## config.mk

```make
export PLATFORM = ihp-sg13g2
export DESIGN_NAME = mux8_rr_scheduler
export DESIGN_NICKNAME = d
export VERILOG_FILES = /design/src/rtl/mux8_rr_scheduler.sv
export SDC_FILE = /design/constraint.sdc
export NUM_CORES = 1
export LEC_CHECK = 0
export CAP_MARGIN = 20
export CORE_MARGIN = 25
export CORE_UTILIZATION = 26
export DETAILED_ROUTE_END_ITERATION = 8
export DONT_BUFFER_PORTS = 1
export HOLD_SLACK_MARGIN = 0.12
export PLACE_DENSITY_LB_ADDON = 0.3
export SLEW_MARGIN = 30
export SYNTH_ARGS = -nofsm -noshare
export SYNTH_HDL_FRONTEND = slang
export SYNTH_SLANG_ARGS = --single-unit
```

## constraint.sdc

```tcl
create_clock -name clk -period 1.9 [get_ports clk]
set_input_delay 0 -clock clk [delete_from_list [all_inputs] [get_ports clk]]
set_output_delay 0 -clock clk [all_outputs]
set_load 0.005 [all_outputs]
```

## src/rtl/mux8_rr_scheduler.sv

```systemverilog
// -----------------------------------------------------------------------------
// mux8_rr_scheduler
//
// Round-robin scheduler for an 8:1 multiplexed data path. Arbitrates eight
// level-sensitive request lines and drives the 3-bit select of the external
// mux tree. Each grant lasts at most BURST_LEN cycles. The selected data bit
// is registered onto y.
//
// Optional feature: define MUX8_SCHED_GAP_EN to insert one guard cycle after
// every grant. During that cycle grant=0, busy=0 and done=1. Without the
// macro, grants follow each other back-to-back.
//
// Parameters
//   BURST_LEN  maximum consecutive granted cycles per grant (1..255)
// Ports
//   clk    in   rising-edge clock
//   rst    in   asynchronous active-high reset
//   req    in   [7:0] request per source, bit i = source i
//   d      in   [7:0] data bit per source, d[i] belongs to source i
//   sel    out  [2:0] mux select, index of the current or last owner
//   grant  out  [7:0] one-hot grant, all zero when idle
//   busy   out  high while a grant is active
//   y      out  registered d[sel], zero when not busy
//   done   out  one-cycle pulse after a grant ends
// -----------------------------------------------------------------------------
module mux8_rr_scheduler #(
  parameter int unsigned BURST_LEN = 4
) (
  input  logic       clk,
  input  logic       rst,
  input  logic [7:0] req,
  input  logic [7:0] d,
  output logic [2:0] sel,
  output logic [7:0] grant,
  output logic       busy,
  output logic       y,
  output logic       done
);

`ifdef MUX8_SCHED_GAP_EN
  typedef enum logic [1:0] {IDLE = 2'd0, GRANT = 2'd1, GAP = 2'd2} state_t;
`else
  typedef enum logic [1:0] {IDLE = 2'd0, GRANT = 2'd1} state_t;
`endif

  localparam logic [7:0] CNT_LOAD = 8'(BURST_LEN - 1);

  state_t     state, state_n;
  logic [2:0] ptr, ptr_n;
  logic [7:0] cnt, cnt_n;
  logic [2:0] sel_n;
  logic [7:0] grant_n;
  logic       busy_n, y_n, done_n;

  logic [2:0] win;
  logic [2:0] idx;
  logic       any_req;
  logic       take;

  // Rotating priority search: walk from the farthest offset down to ptr so
  // the nearest requester at or after ptr overwrites earlier candidates.
  always_comb begin
    win     = ptr;
    idx     = ptr;
    any_req = |req;
    for (int k = 7; k >= 0; k--) begin
      idx = ptr + 3'(k);
      if (req[idx]) win = idx;
    end
  end

  // NOTE: every signal written here gets a default first so no path leaves
  // it unassigned; that is what keeps this block free of inferred latches.
  always_comb begin
    state_n = state;
    ptr_n   = ptr;
    cnt_n   = cnt;
    sel_n   = sel;
    grant_n = grant;
    busy_n  = busy;
    done_n  = 1'b0;
    take    = 1'b0;
    y_n     = busy ? d[sel] : 1'b0;

    case (state)
      GRANT: begin
        // The cycle in which the owner drops req still counts as granted.
        if (cnt == 8'd0 || !req[sel]) begin
          done_n = 1'b1;
`ifdef MUX8_SCHED_GAP_EN
          state_n = GAP;
          grant_n = 8'h00;
          busy_n  = 1'b0;
`else
          take = 1'b1;
`endif
        end else begin
          cnt_n = cnt - 8'd1;
        end
      end
      // IDLE, and the guard cycle when present, both arbitrate at the edge.
      default: take = 1'b1;
    endcase

    if (take) begin
      if (any_req) begin
        state_n = GRANT;
        sel_n   = win;
        grant_n = 8'b1 << win;
        busy_n  = 1'b1;
        cnt_n   = CNT_LOAD;
        ptr_n   = win + 3'd1;
      end else begin
        state_n = IDLE;
        grant_n = 8'h00;
        busy_n  = 1'b0;
      end
    end
  end

  // NOTE: sequential state uses non-blocking assignments so every register
  // samples the pre-edge values computed above, independent of block order.
  always_ff @(posedge clk or posedge rst) begin
    if (rst) begin
      state <= IDLE;
      ptr   <= 3'd0;
      cnt   <= 8'd0;
      sel   <= 3'd0;
      grant <= 8'h00;
      busy  <= 1'b0;
      y     <= 1'b0;
      done  <= 1'b0;
    end else begin
      state <= state_n;
      ptr   <= ptr_n;
      cnt   <= cnt_n;
      sel   <= sel_n;
      grant <= grant_n;
      busy  <= busy_n;
      y     <= y_n;
      done  <= done_n;
    end
  end

endmodule

```

=== Word level (Yosys, flattened, before mapping) ===
Cells that the tools add are included.

* $add $sub $neg: 9
* Order comparisons: 9
* Equality and inequality tests: 1
* Shift operators: 1
* Muxes and demuxes: 39
* Reductions and logical operators: 5

{| class="wikitable"
|+ Operator list
! operator !! count
|-
| 8-bit 2-to-1 mux || 5
|-
| 3-bit by 4-bit less-than comparator with 1-bit output (second input constant) || 9
|-
| 1-bit binary-select mux with 3-bit select || 10
|-
| 3-bit 2-to-1 mux || 8
|-
| 1-bit 2-to-1 mux || 16
|-
| 3-bit adder (second input constant) || 4
|-
| 8-bit logical NOT || 1
|-
| 8-bit OR reduction || 1
|-
| 1-bit by 3-bit << shifter with 8-bit output (first input constant) || 1
|-
| 8-bit by 1-bit subtractor with 8-bit output (second input constant) || 1
|-
| 3-bit by 1-bit adder with 3-bit output (second input constant) || 2
|-
| 3-bit by 2-bit adder with 3-bit output (second input constant) || 2
|-
| 2-bit by 1-bit equality test with 1-bit output (second input constant) || 1
|-
| 2-bit AND reduction || 1
|-
| 1-bit logical NOT || 1
|-
| 1-bit logical OR || 1
|}

* Bits in registers: 27
* Bits of input ports: 18
* Output and inout port bits: 14
* Word-level logic and storage cells: 72

=== Logic depth before layout (Yosys ltp) ===
* Depth after elaboration: 13
* Depth in mapped cells: 11
* Mapped depth without buffers: 8

=== Worst setup path after synthesis ===
No wires, ideal clock.

* Path type: register to register
* Start: reg ptr[1]
* End: reg ptr[2]
* Setup time: 0.132 ns
* Arrival: 1.431 ns
* Required time: 1.768 ns
* Slack: 0.337 ns
* Stages on the path, launching flop included: 10
* Path buffers: 1
* Period minus slack after synthesis: 1.563 ns
* Path through: dfrbpq_1 buf_16 mux2_2 mux4_1 a221oi_1 o21ai_1 and2_1 o21ai_1 or2_1 nand4_1

* Word-level cells in the longest chain between the ends: 12
* Elaborated cells on any way between the ends: 32
* Those cells by class: add/sub: 8; mux: 24

{| class="wikitable"
|+ RTL lines
! what !! line !! RTL
|-
| start, declared || 49 || <nowiki>logic [2:0] ptr, ptr_n;</nowiki>
|-
| start signal, assigned || 135 || <nowiki>ptr <= ptr_n;</nowiki>
|-
| 3-bit adder || 67 || <nowiki>idx = ptr + 3'(k);</nowiki>
|-
| 1-bit binary-select mux with 3-bit select || 68 || <nowiki>if (req[idx]) win = idx;</nowiki>
|-
| 1-bit 2-to-1 mux (not written as such) || 68 ||
|-
| 3-bit 2-to-1 mux (7 in a row) || 68 ||
|-
| 3-bit 2-to-1 mux * || 68 ||
|-
| 3-bit by 1-bit adder with 3-bit output * || 112 || <nowiki>ptr_n = win + 3'd1;</nowiki>
|}

Mark *: on every way between the ends. The rest lies on a longest branch, timed or not. The select of a mux whose other input is x is not followed.
A chain may end at the register's enable or synchronous reset.

=== Final worst setup path ===
Same ends and word-level chain as after synthesis.

==> run metrics <==
vias in the first global route=1,866; Hold Crit Class=input port to register; GRT Util Overall=0.0389; max-fanout violation count=0; via density per instance=7.36; drt total wl=8250 µm; Min-Delay Startpoint=req[3]; Final setup violation count=0; worst rel slew slack=0.912; Worst Setup Start Kind=register; R2R cell count=12; top-area cell type share of the netlist area=0.329; Hold EP=busy$_DFFE_PP0P_; Final nets=273; FF-to-FF End=ptr[2]$_DFFE_PP0P_; status=finished clean; share of layout cells above drive strength 1=0.0742; commonest non-fill, non-tap cell in the layout=o21ai_1; chip width=170 µm; CTS Buffer Depth=2; synthesized area per cell=15.5 µm²; Syn-to-layout area delta=3.36%; Starting Density=0.267; Metal2 wire length=4270 µm; crit end category=register; ys flop type=dfrbpq_1; Post-CTS Setup Inserts=0; unrepaired setup endpoints after global routing=no; Synth area leaders=dfrbpq_1, mux4_1, o21ai_1; Avg WL per Cell=32.2 µm; Clock Latency Late Sink=0.19 ns; CTS buffer count=5; remaining global-route overflow=0; Synth cell types=32; register bit total from synthesis=25; critical path class=register to register; # port buffers=0; Syn Nets=258; Syn Inst Count=240; HPWL Detailed=6350 µm; final period demand of the worst path=1.71 ns; Root Driver=buf_4; Synth warnings=1; Hold WS=0.169 ns; Post-Syn Area=0.00372 mm²; Metal3 wire len=3610 µm; most frequent cells in the layout=o21ai_1, nand2_1, dfrbpq_1, buf_1, inv_1; Final Max Tran Viols=0; first-pass GRT wire length=12,800 µm; Crit path required time=1.96 ns; Worst R2R Start=ptr[1]$_DFFE_PP0P_; io pins=32; largest area contributor in the netlist=dfrbpq_1; final setup TNS=0 ns; CTS tree=built; gpl congestion=0.532; Fill cells=964; DR iter-0 viols=110; Worst-Margin Slew=0.222 ns; final period utilization=0.902; tap cell count=0; sequential share of the synthesized area=0.329; initial antenna violation count=0; final-report hold violation count=0; largest net degree at the start of global routing=12; DR pass1 iterations=4; post-place setup slack=0.0765 ns; fmax=584 MHz; num rows=31; core box area=0.0139 mm²; Routed Antenna Nets=0; htree depth=2; clock slew at reported path FFs=0.05 ns; R2R Setup Slk=0.19 ns; Max-cap violations=0; clock skew=0.00753 ns; area of the multi-input gates=0.00217 mm²; Metal4 wire length=358 µm; DRC=0; die area=0.0288 mm²; critical path arrival=1.78 ns; diodes inserted=0; Hold Path Depth=3; Via Count=1,884; # clock sinks=25; crit-path max FO=8; Final WS setup=0.186 ns; Sequential Area=0.00123 mm²; Die Span Y=170 µm
==> cells in the mapped netlist (4+ instances only) <==
cell type / count
a21oi_1: 8
inv_1: 17
nand2_1: 25
buf_2: 10
nand4_1: 5
and2_1: 7
nor2b_1: 6
nand2b_1: 9
or2_1: 4
nor2_1: 11
mux4_1: 14
a22oi_1: 7
mux2_1: 11
o21ai_1: 35
dfrbpq_1: 25
nand3_1: 8
buf_1: 7
a21o_1: 9
==> cell families after synthesis <==
| kind of cell | count (synthesis) | synth area share |
|---|---|---|
| AO/OA/AOI/OAI | 62 | 0.168 |
| XOR/XNOR | 2 | 0.00780 |
| multiplexers | 26 | 0.202 |
| flip-flops | 25 | 0.329 |
| AND/OR/NAND/NOR | 86 | 0.204 |
| buffers and inverters | 39 | 0.0887 |
==> through the flow <==
step | instances | utilization | area, µm²
global placement | 247 | 0.268 | 3730
global route | 256 | 0.276 | 3850
detailed placement | 247 | 0.268 | 3730
floorplan | 240 | - | 3720
finish | 256 | 0.276 | 3850
CTS | 256 | 0.275 | 3840
==> metal layers <==
metal   GRT usage  part of all wire  vias up
Metal1          -                 -      923
Metal4          0             0.043        3
Metal3     0.0601              0.44       64
Metal5          0           0.00073        -
Metal2     0.0999              0.52      894
==> what timing repair did <==
item,4_1_cts,5_1_grt
endpoints found under the hold margin,4,0
gates resized for setup,0,4
hold buffers,1,0
setup endpoints to repair,0,7
==> state kept, by name (all words and copies together), names as in the netlist <==
name   cells
done       1
sel        3
ptr        3
grant      8
cnt        8
busy       1
y          1
==> cell type report <==
class,instances,share of cell area
Multi-Input combinational cell,176,0.563
Timing Repair Buffer,29,0.0679
Clock inverter,3,0.00425
Inverter,18,0.0259
Clock buffer,5,0.0189
Sequential cell,25,0.320
==> critical path, stage by stage, from the launching register on <==
cell	delay (ns)
dfrbpq_2	0.26
buf_8	0.11
buf_1	0.14
buf_1	0.13
and2_1	0.10
a22oi_1	0.07
nand3_1	0.07
nand3_1	0.12
a21o_1	0.16
nand4_1	0.07
buf_1	0.14
or2_1	0.10
nand4_1	0.11
==> how the worst max path moves through the flow <==
stage	end	startpoint	slack (ns)	cells past startpoint
floorplan	ptr[2]$_DFFE_PP0P_	ptr[1]$_DFFE_PP0P_	0.34	9
global placement	ptr[2]$_DFFE_PP0P_	ptr[0]$_DFFE_PP0P_	0.10	11
detailed placement	ptr[2]$_DFFE_PP0P_	ptr[0]$_DFFE_PP0P_	0.08	11
CTS	ptr[2]$_DFFE_PP0P_	ptr[0]$_DFFE_PP0P_	0.07	11
global route	ptr[2]$_DFFE_PP0P_	ptr[1]$_DFFE_PP0P_	0.04	12
finish	ptr[2]$_DFFE_PP0P_	ptr[1]$_DFFE_PP0P_	0.19	12
Power is left out: the tool's default activity adds up to more than one toggle a clock period on the data nets, which glitch-free logic cannot reach.
